File: src/rtl/mean3_feeder.sv
// Collects three sample bytes, launches them into a downstream mean unit
// and captures its result; a missing busy response raises a sticky error.
module mean3_feeder #(
  parameter int C_DELAY      = 2,
  parameter int BUSY_TIMEOUT = 8
) (
  input  logic       clk,
  input  logic       reset,
  input  logic [7:0] in_data,
  input  logic       in_valid,
  output logic       in_ready,
  output logic       start,
  output logic [7:0] InA,
  output logic [7:0] InB,
  input  logic       busy,
  input  logic [7:0] mean_in,
  output logic [7:0] res_data,
  output logic       res_valid,
  output logic       err
);

  localparam int CMAXI =
    (C_DELAY > BUSY_TIMEOUT) ? C_DELAY : BUSY_TIMEOUT;
  localparam int CW = (CMAXI < 1) ? 1 : $clog2(CMAXI + 1);
  localparam logic [CW-1:0] CMAX = CW'(CMAXI);
  localparam logic [CW-1:0] CDLY = CW'(C_DELAY);
  localparam logic [CW-1:0] TMO  = CW'(BUSY_TIMEOUT);

  typedef enum logic [2:0] {
    FILL, LAUNCH, WAIT_C, WAIT_BUSY, CAPTURE
  } state_t;

  state_t        state_q;
  logic [1:0]    count_q;
  logic [CW-1:0] cnt_q;
  logic [CW-1:0] cnt_d;
  logic [7:0]    rega_q, regb_q, regc_q;
  logic [7:0]    ina_q, inb_q, ina_d;
  logic [7:0]    res_q;
  logic          start_q, rv_q, err_q, seen_q;

  // Counter saturates, so it never wraps back under the thresholds.
  assign cnt_d = (cnt_q >= CMAX) ? cnt_q : cnt_q + 1'b1;
  assign ina_d = (cnt_d >= CDLY) ? regc_q : rega_q;

  assign in_ready  = (state_q == FILL);
  assign start     = start_q;
  assign InA       = ina_q;
  assign InB       = inb_q;
  assign res_data  = res_q;
  assign res_valid = rv_q;
  assign err       = err_q;

  always_ff @(posedge clk or posedge reset) begin
    if (reset) begin
      state_q <= FILL;
      count_q <= '0;
      cnt_q   <= '0;
      rega_q  <= '0;
      regb_q  <= '0;
      regc_q  <= '0;
      ina_q   <= '0;
      inb_q   <= '0;
      res_q   <= '0;
      start_q <= 1'b0;
      rv_q    <= 1'b0;
      err_q   <= 1'b0;
      seen_q  <= 1'b0;
    end else begin
      start_q <= 1'b0;
      rv_q    <= 1'b0;
      unique case (state_q)
        FILL: begin
          if (in_valid) begin
            if (count_q == 2'd0) rega_q <= in_data;
            if (count_q == 2'd1) regb_q <= in_data;
            if (count_q == 2'd2) begin
              regc_q  <= in_data;
              count_q <= '0;
              cnt_q   <= '0;
              state_q <= LAUNCH;
              start_q <= 1'b1;
              ina_q   <= (C_DELAY == 0) ? in_data : rega_q;
              inb_q   <= regb_q;
            end else begin
              count_q <= count_q + 2'd1;
            end
          end
        end
        LAUNCH: begin
          cnt_q   <= cnt_d;
          ina_q   <= ina_d;
          state_q <= WAIT_C;
        end
        WAIT_C: begin
          cnt_q  <= cnt_d;
          ina_q  <= ina_d;
          seen_q <= seen_q | busy;
          if (cnt_d >= CDLY) state_q <= WAIT_BUSY;
        end
        WAIT_BUSY: begin
          cnt_q  <= cnt_d;
          ina_q  <= ina_d;
          seen_q <= seen_q | busy;
          if (seen_q && !busy) begin
            state_q <= CAPTURE;
            res_q   <= mean_in;
            rv_q    <= 1'b1;
          end else if (!seen_q && !busy && cnt_d >= TMO) begin
            err_q   <= 1'b1;
            state_q <= FILL;
            ina_q   <= '0;
            inb_q   <= '0;
            seen_q  <= 1'b0;
          end
        end
        CAPTURE: begin
          state_q <= FILL;
          ina_q   <= '0;
          inb_q   <= '0;
          seen_q  <= 1'b0;
        end
        default: state_q <= FILL;
      endcase
    end
  end

endmodule
File: config.mk
export PLATFORM = ihp-sg13g2
export DESIGN_NAME = mean3_feeder
export DESIGN_NICKNAME = d
export VERILOG_FILES = /design/src/rtl/mean3_feeder.sv
export SDC_FILE = /design/constraint.sdc
export NUM_CORES = 1
export LEC_CHECK = 0
export ABC_AREA = 1
export BUFFER_PORTS_ARGS = -buffer_cell sg13g2_buf_4
export CORE_MARGIN = 25
export CORE_UTILIZATION = 40
export CTS_CLUSTER_DIAMETER = 100
export DETAILED_ROUTE_END_ITERATION = 8
export MAX_ROUTING_LAYER = Metal4
export PLACE_DENSITY = 0.65
export SYNTH_ARGS = -nofsm -noshare
export SYNTH_HDL_FRONTEND = slang
export SYNTH_SLANG_ARGS = --single-unit
File: constraint.sdc
create_clock -name clk -period 2.1 [get_ports clk]
set_input_delay 0.21 -clock clk [delete_from_list [all_inputs] [get_ports clk]]
set_output_delay 0.21 -clock clk [all_outputs]
set_load 0.02 [all_outputs]
# --- Word-level counts from Yosys, hierarchy flattened ---
# Index checks and enable logic that the tools add are counted.
op_classes:
  addsub: 2
  n_mul: 0
  div_mod_pow: 0
  order_cmp: 3
  eq_ne: 12
  shifts: 0
  mux: 30
  n_bitwise: 2
  reduce_logical: 23
op_table:
  columns: ["operator", "n"]
  rows:
  - ["$mux W8", 9]
  - ["$pmux W8 S4", 1]
  - ["$pmux W8 S3", 1]
  - ["$reduce_and A3 Y1", 6]
  - ["$mux W3", 5]
  - ["$mux W4", 3]
  - ["$pmux W3 S4", 1]
  - ["$ge A4 B4 Y1 const B", 2]
  - ["$ne A2 B2 Y1 const B", 4]
  - ["$pmux W4 S2", 1]
  - ["$mux W1", 7]
  - ["$eq A3 B2 Y1 const B", 2]
  - ["$reduce_bool A3 Y1", 2]
  - ["$reduce_and A5 Y1", 1]
  - ["$add A4 B1 Y4 const B", 1]
  - ["$ge A4 B2 Y1 const B", 1]
  - ["$reduce_and A2 Y1", 2]
  - ["$reduce_and A4 Y1", 1]
  - ["$reduce_bool A4 Y1", 1]
  - ["$eq A3 B1 Y1 const B", 1]
  - ["$eq A3 B3 Y1 const B", 1]
  - ["$logic_and A1 B1 Y1", 3]
  - ["$logic_not A3 Y1", 1]
  - ["$ne A3 B3 Y1 const B", 1]
  - ["13 further kinds", 14]
word_totals:
  ff_bits: 61
  latch_bits: 0
  ramBits: 0
  mem_bits_ro: 0
  input_bits: 20
  out_inout_bits: 28
  wordCells: 85
  n_memories: 0

# --- Logic depth before layout (Yosys ltp) ---
# Gate-level depths: netlist of the first run.
logic_depth:
  depth_word: 7
  ltp_mapped: 10
  mapped_depth_nobuf: 9

# --- Worst setup path after synthesis of the first run ---
# OpenSTA, ideal clock, no wires.
synth_path:
  kind: "reg-to-reg"
  from: "register state_q[1]"
  to: "register rega_q[0]"
  setup_ps: 126
  arrival_time_ps: 920
  required_ps: 1974
  slack_ps: 1054
  path_stages_with_launch: 10
  n_path_buf: 2
  synth_period_minus_slack_ps: 1046
  cell_sequence: "dfrbpq_1 -> nor2_2 -> inv_2 -> nor2_2 -> inv_2 -> nor2b_2 -> nand3_1 -> buf_4 -> buf_8 -> o21ai_1"
synth_via:
  elab_chain_cells: 2
synth_rtl:
  columns: ["element", "line", "rtl"]
  rows:
  - ["start, declared", "33", "state_t state_q;"]
  - ["start signal, assigned", "56", "state_q <= FILL;"]
  - ["start signal, assigned", "81", "state_q <= LAUNCH;"]
  - ["start signal, assigned", "93", "state_q <= WAIT_C;"]
  - ["$logic_not A3 Y1", null, null]
  - ["named net in_ready", "11", "output logic in_ready,"]
  - ["$reduce_and A3 Y1 (no source line)", null, null]
  - ["end signal, assigned", "75", "if (count_q == 2'd0) rega_q <= in_data;"]
  - ["end, declared", "37", "logic [7:0] rega_q, regb_q, regc_q;"]
# The timed path passes the listed nets, and every way through them passes these cells.
# A chain may end at the register's enable or synchronous reset.

# --- Final worst setup path of the first run ---
layout_path:
  from: "register state_q[1]"
  to: "register rega_q[0]"
layout_via:
  elab_chain_cells: 2
layout_rtl:
  columns: ["element", "line", "rtl"]
  rows:
  - ["$logic_not A3 Y1", "72", "unique case (state_q)"]
  - ["$reduce_and A3 Y1 (no source line)", null, null]
# Every way passes these cells.

==> results of run 1 <==
-- synth_stat cells (all sizes together) --
master  count  area (sq um)
nand3      17         154.2
dfrbpq     61          2988
o21ai      32         290.3
nor3        4         36.29
nand2b      4         36.29
nor2b      10         94.35
mux2        8         145.2
inv        29         163.3
a21oi      30         272.2
nor2       24         185.1
nand2      34         261.3
buf        10         132.5
nand3b      1         12.70
-- worst max-delay path: stages (launching register included) --
cell and delay (ns):
dfrbpq_1 0.20, nor2_2 0.09, inv_2 0.06, nor2_2 0.10, inv_2 0.07, nor2b_2 0.09
nand3_1 0.16, buf_1 0.18, buf_1 0.17, o21ai_1 0.11
-- layer usage --
metal	global-route usage (%)	wire length (microns)	up-vias
Metal2	12.36	4791	887
Metal3	7.811	3790	21
Metal4	0	90	0
Metal1	-	-	1073
Metal5	-	0	-
-- logic make-up after synthesis --
family | after synthesis | synth area share, %
AND/OR/NAND/NOR | 94 | 16.35
AO/OA/AOI/OAI | 62 | 11.79
flip-flops | 61 | 62.62
buffers and inverters | 39 | 6.198
multiplexers | 8 | 3.042
-- registers in the layout (all words and copies together) (netlist names), 2 cells and up --
name      count
InA           8
state_q       3
regb_q        8
regc_q        8
rega_q        8
count_q       2
res_data      8
InB           8
cnt_q         4
-- power by group --
group	switching, uW	internal [uW]	total [uW]
registers	187	2320	2500
clock network	319	577	897
logic	702	565	1270
total	1210	3460	4670
-- layout make-up --
class	count	area [sq um]	area share, %
clock inverter	3	16.33	0.2773
clock buffer	17	391.9	6.654
sequential	61	2988	50.74
multi-input combinational	164	1488	25.26
inverter	29	163.3	2.773
timing repair buffer	69	841.9	14.29
-- worst paths after layout --
path	end	slack, ns	from
worst min register to register	InA[2]	0.29	rega_q[2]
worst max-delay path	rega_q[0]	0.73	state_q[1]
min in group asynchronous	state_q[2]	0.13	reset
max in group asynchronous	rega_q[7]	1.41	reset
worst min-delay path	res_data[3]	0.07	mean_in[3]
worst max register to register	rega_q[0]	0.73	state_q[1]
-- through the flow --
step / total power (uW) / setup WS (ns) / hold slack (ns) / instance area [sq um]
floorplan: 3305 / 0.6117 / 0.2668 / 4772
global placement: 3778 / 0.7421 / 0.2793 / 5481
detailed placement: 3802 / 0.7076 / 0.2817 / 5481
CTS: 4712 / 0.7271 / 0.05484 / 5890
global route: 4939 / 0.5736 / 0.03120 / 5890
finish: 4667 / 0.7270 / 0.06943 / 5890
==> summary.md, run 1 <==
| Metric | Value |
|---|---|
| Pin count of the biggest net entering global routing | 17 |
| Worst-path clk slew | 0.03 ns |
| # setup viols final | 0 |
| # rows | 28 |
| CTS sink count | 61 |
| Routed wire length per instance | 25.29 microns |
| Vias in the first global route | 2096 |
| Leak | 0.3887 uW |
| Vias | 1981 |
| Status | complete, but fails checks |
| Cell Pwr Density | 792.4 nW/um^2 |
| Post-synth cell types | 20 |
| Area Overhead vs Synth | 23.42% |
| Most common cell after layout, fill and taps aside | dfrbpq_1 |
| Vias per cell | 5.776 |
| Tap cell count | 0 |
| # diodes | 0 |
| Routed Antenna Nets | 0 |
| Post-cts sizing count | 0 |
| Worst Setup Path Type | reg2reg |
| RSZ-0062 raised after global routing | no |
| Max-slew headroom | 86.77% |
| Clock Latency Late Sink | 0.33 ns |
| Syn_nets | 284 |
| Period utilization | 65.38% |
| Max-cap violation count | 0 |
| Share of cells above drive strength 1 | 21.87% |
| Commonest non-fill, non-tap cells in the layout | dfrbpq_1, buf_4, o21ai_1 |
| Ports | 48 |
| Postcts setup bufs | 0 |
| Die X-Extent | 159.2 microns |
| Fmax | 728.3 MHz |
| Router iterations before antenna repair | 4 |
| #FFs+latches synth | 61 |
| Core area | 11480 sq um |
| Chip Height | 159.2 microns |
| Ys Warns | 1 |
| Worst reg2reg path depth | 9 |
| Peak supply drop | 4972 uV |
| Crit end category | flop |
| CTS max path bufs | 2 |
| Max-fanout violation count | 1 |
| First-pass GRT wire length | 13870 microns |
| Net count, final | 362 |
| Number of buffers added on ports | 47 |
| Worst setup SP type | flop |
| Pins Over Slew Limit | 0 |
| H-Tree Level Count | 4 |
| Clock Skew | 0.004585 ns |
| Initial core utilization | 41.56% |
| Sequential share of the synthesized area | 62.62% |
| Critical path arrival | 1.57 ns |
| Placed cells | 323 |
| Worst path required time | 2.30 ns |
| Syn Inst Count | 264 |
| Fin util | 51.30% |
| Clock buffer count from CTS | 17 |
| Final wirelength | 8673 microns |
| Remaining DRCs | 0 |
| Period minus WS final | 1.373 ns |
| Post-route setup TNS | 0 ns |
| Measured slew at the worst slew-check pin | 0.3317 ns |
| CTS tree | built |
| Routability congestion estimate | 0.6319 |
| Root buffer cell | buf_4 |
| # fillers | 657 |
| Post-CTS Hold Fix Bufs | 0 |
| Finished Layout Cells | 343 |
| DRT iter0 DRCs | 88 |
| Half-perimeter wire length after placement | 6665 microns |
| GRT Util Overall | 6.821% |
| Aggregate global routing overflow | 0 |
| Die area | 25350 sq um |
| Initial antenna violation count | 0 |
| Crit Path Max Fanout | 8 |
| Avg Inst Size Synth | 18.08 sq um |
| Final Hold Fails | 0 |
| Min-delay worst type | in2reg |
| Cell area after synthesis | 4772 sq um |
| Worst Hold Path Cells | 2 |
| Violated checks | fanout limit |
No activity file was read; power rests on OpenSTA's default activity.
==> inputs of run 2 (changes only) <==
--- a/config.mk
+++ b/config.mk
@@ -12,7 +12,7 @@
 export CTS_CLUSTER_DIAMETER = 100
 export DETAILED_ROUTE_END_ITERATION = 8
 export MAX_ROUTING_LAYER = Metal4
-export PLACE_DENSITY = 0.65
+export PLACE_DENSITY = 0.67
 export SYNTH_ARGS = -nofsm -noshare
 export SYNTH_HDL_FRONTEND = slang
 export SYNTH_SLANG_ARGS = --single-unit
==> constraint.sdc (replaced) <==
create_clock -name clk -period 1.17 [get_ports clk]
set_input_delay 0.117 -clock clk [delete_from_list [all_inputs] [get_ports clk]]
set_output_delay 0.117 -clock clk [all_outputs]
set_load 0.02 [all_outputs]
==> summary.md, run 2 (synthesis gave the netlist of run 1 again) <==
| Metric | Value |
|---|---|
| Cell Pwr Density | 1369 nW/um^2 |
| # setup viols final | 0 |
| Peak supply drop | 11950 uV |
| Net count, final | 389 |
| Combinational power share | 28.6% |
| Routed Antenna Nets | 0 |
| Die area | 25350 sq um |
| Final instance area | 6265 sq um |
| Half-perimeter wire length after placement | 6830 microns |
| Vias | 2092 |
| Measured slew at the worst slew-check pin | 0.3373 ns |
| Most common cell after layout, fill and taps aside | dfrbpq_1 |
| Clock power share | 18.7% |
| DRT iter0 DRCs | 137 |
| Die X-Extent | 159.2 microns |
| Violated checks | fanout limit |
| Worst path required time | 1.37 ns |
| Vias per cell | 5.654 |
| Max-cap violation count | 0 |
| Share of cells above drive strength 1 | 25.95% |
| Reg-to-reg slack, setup | 0.05 ns |
| Status | complete, but fails checks |
| Worst-path clk slew | 0.03 ns |
| Worst setup SP type | flop |
| Pins Over Slew Limit | 0 |
| Initial core utilization | 41.56% |
| Vias in the first global route | 2198 |
| Worst Hold Path Cells | 3 |
| Hold_sp | in_data[5] |
| Clock buffer count from CTS | 17 |
| CP Cell Sequence | nor2_2 > inv_2 > nor2_2 > inv_2 > nor2b_2 > nand3_1 > buf_2 > o21ai_1 |
| Routed wire length per instance | 24.52 microns |
| Final wirelength | 9071 microns |
| Fmax | 889.6 MHz |
| Worst reg2reg path depth | 8 |
| RR Endpoint | regb_q[6] |
| GRT Util Overall | 6.954% |
| CTS sink count | 61 |
| Critical path's slowest cell | dfrbpq_2 |
| Dpl cell area | 5583 sq um |
| Root buffer cell | buf_4 |
| CTS tree | built |
| # diodes | 0 |
| # rows | 28 |
| Clock Latency Late Sink | 0.33 ns |
| H-Tree Level Count | 4 |
| Worst Setup Path Type | reg2reg |
| Routability congestion estimate | 0.6279 |
| Internal | 6355 uW |
| Router iterations before antenna repair | 4 |
| Hold WS | 0.01521 ns |
| Hold EP | regc_q[5] |
| Period utilization | 96.08% |
| Remaining DRCs | 0 |
| Aggregate global routing overflow | 0 |
| CTS max path bufs | 2 |
| Area Overhead vs Synth | 31.29% |
| Final Hold Fails | 0 |
| Min-delay worst type | in2reg |
| Switching pwr | 2221 uW |
| First-pass GRT wire length | 14030 microns |
| Chip Height | 159.2 microns |
| Critical path arrival | 1.33 ns |
| Period minus WS final | 1.124 ns |
| Tap cell count | 0 |
| Sequential power share | 52.6% |
| Clock Skew | 0.005159 ns |
| RR Startpoint | state_q[0] |
| Crit end category | flop |
| Pin count of the biggest net entering global routing | 17 |
| Number of buffers added on ports | 47 |
| Ports | 48 |
| Crit-path max cell delay | 0.20 ns |
| Core area | 11480 sq um |
| Initial antenna violation count | 0 |
| RSZ-0062 raised after global routing | yes |
| Max-slew headroom | 86.55% |
| Commonest non-fill, non-tap cells in the layout | dfrbpq_1, buf_4, o21ai_1 |
| Leak | 0.3723 uW |
| Post-route setup TNS | 0 ns |
| Sw Ratio | 25.90% |
| Max-fanout violation count | 1 |
| Crit Path Max Fanout | 5 |
## run 2: cell count changes in the layout (fill, tap and decap cells not counted), moves of 3 or more
cell and change:
dlygate4sd3_1 +11, buf_4 +4, buf_2 +8, buf_1 +3, dfrbpq_2 +5, dfrbpq_1 -5
## run 2: power by group through the flow
stage          registers (uW)  clock network, uW  logic, uW
3_3_place_gp             4510                  0       2310
4_1_cts                  4500               1640       2400
3_5_place_dp             4520                  0       2360
5_1_grt                  4600               1740       2750
6_report                 4510               1610       2460
2_1_floorplan            4640                  0       1290
## run 2: worst max path at each step
| stage | start | to | slack [ns] |
|---|---|---|---|
| 2_1_floorplan | state_q[1] | rega_q[0] | 0.12 |
| 3_3_place_gp | state_q[1] | InB[7] | 0.07 |
| 3_5_place_dp | state_q[1] | InB[2] | 0.04 |
| 4_1_cts | state_q[1] | InB[2] | 0.03 |
| 5_1_grt | state_q[0] | regb_q[3] | -0.03 |
| 6_report | state_q[0] | regb_q[6] | 0.05 |
## run 2: what timing repair did
item / 4_1_cts / 5_1_grt
setup buffers: 0 / 7
hold endpoints to repair: 16 / 0
gates resized for setup: 0 / 15
hold buffers: 11 / 0
setup endpoints to repair: 0 / 36
## run 2: area by class of cell
cell class              instances  area (sq um)
fillers                       639          5216
multi-input cells             164          1495
clock buffers                  17         391.9
repair buffers                 96          1198
clock inverters                 3         16.33
flip-flops and latches         61          2997
inverters                      29         166.9
## run 2: worst max-delay path, delay by kind of cell (launching register included)
family / cells / cell delay, ns
simple gates: 4 / 0.43
buf+inv: 3 / 0.26
flops: 1 / 0.20
compound gates: 1 / 0.09
## run 2: per-stage QoR
step           std cells  utilization [%]  power [uW]  worst slack, ns
2_1_floorplan        264                -        5927           0.1239
3_3_place_gp         332            48.63        6821          0.07282
3_5_place_dp         332            48.63        6880          0.03923
4_1_cts              363            53.75        8536          0.03255
5_1_grt              370            54.57        9080         -0.03355
6_report             370            54.57        8576          0.04590
## run 2: routing by layer
metal | share of wire, % | track usage, % | wire length, microns
Metal2 | 52 | 11.80 | 4679
Metal3 | 48 | 8.584 | 4331
Metal4 | 0.66 | 0 | 60
Metal5 | 0 | - | 0
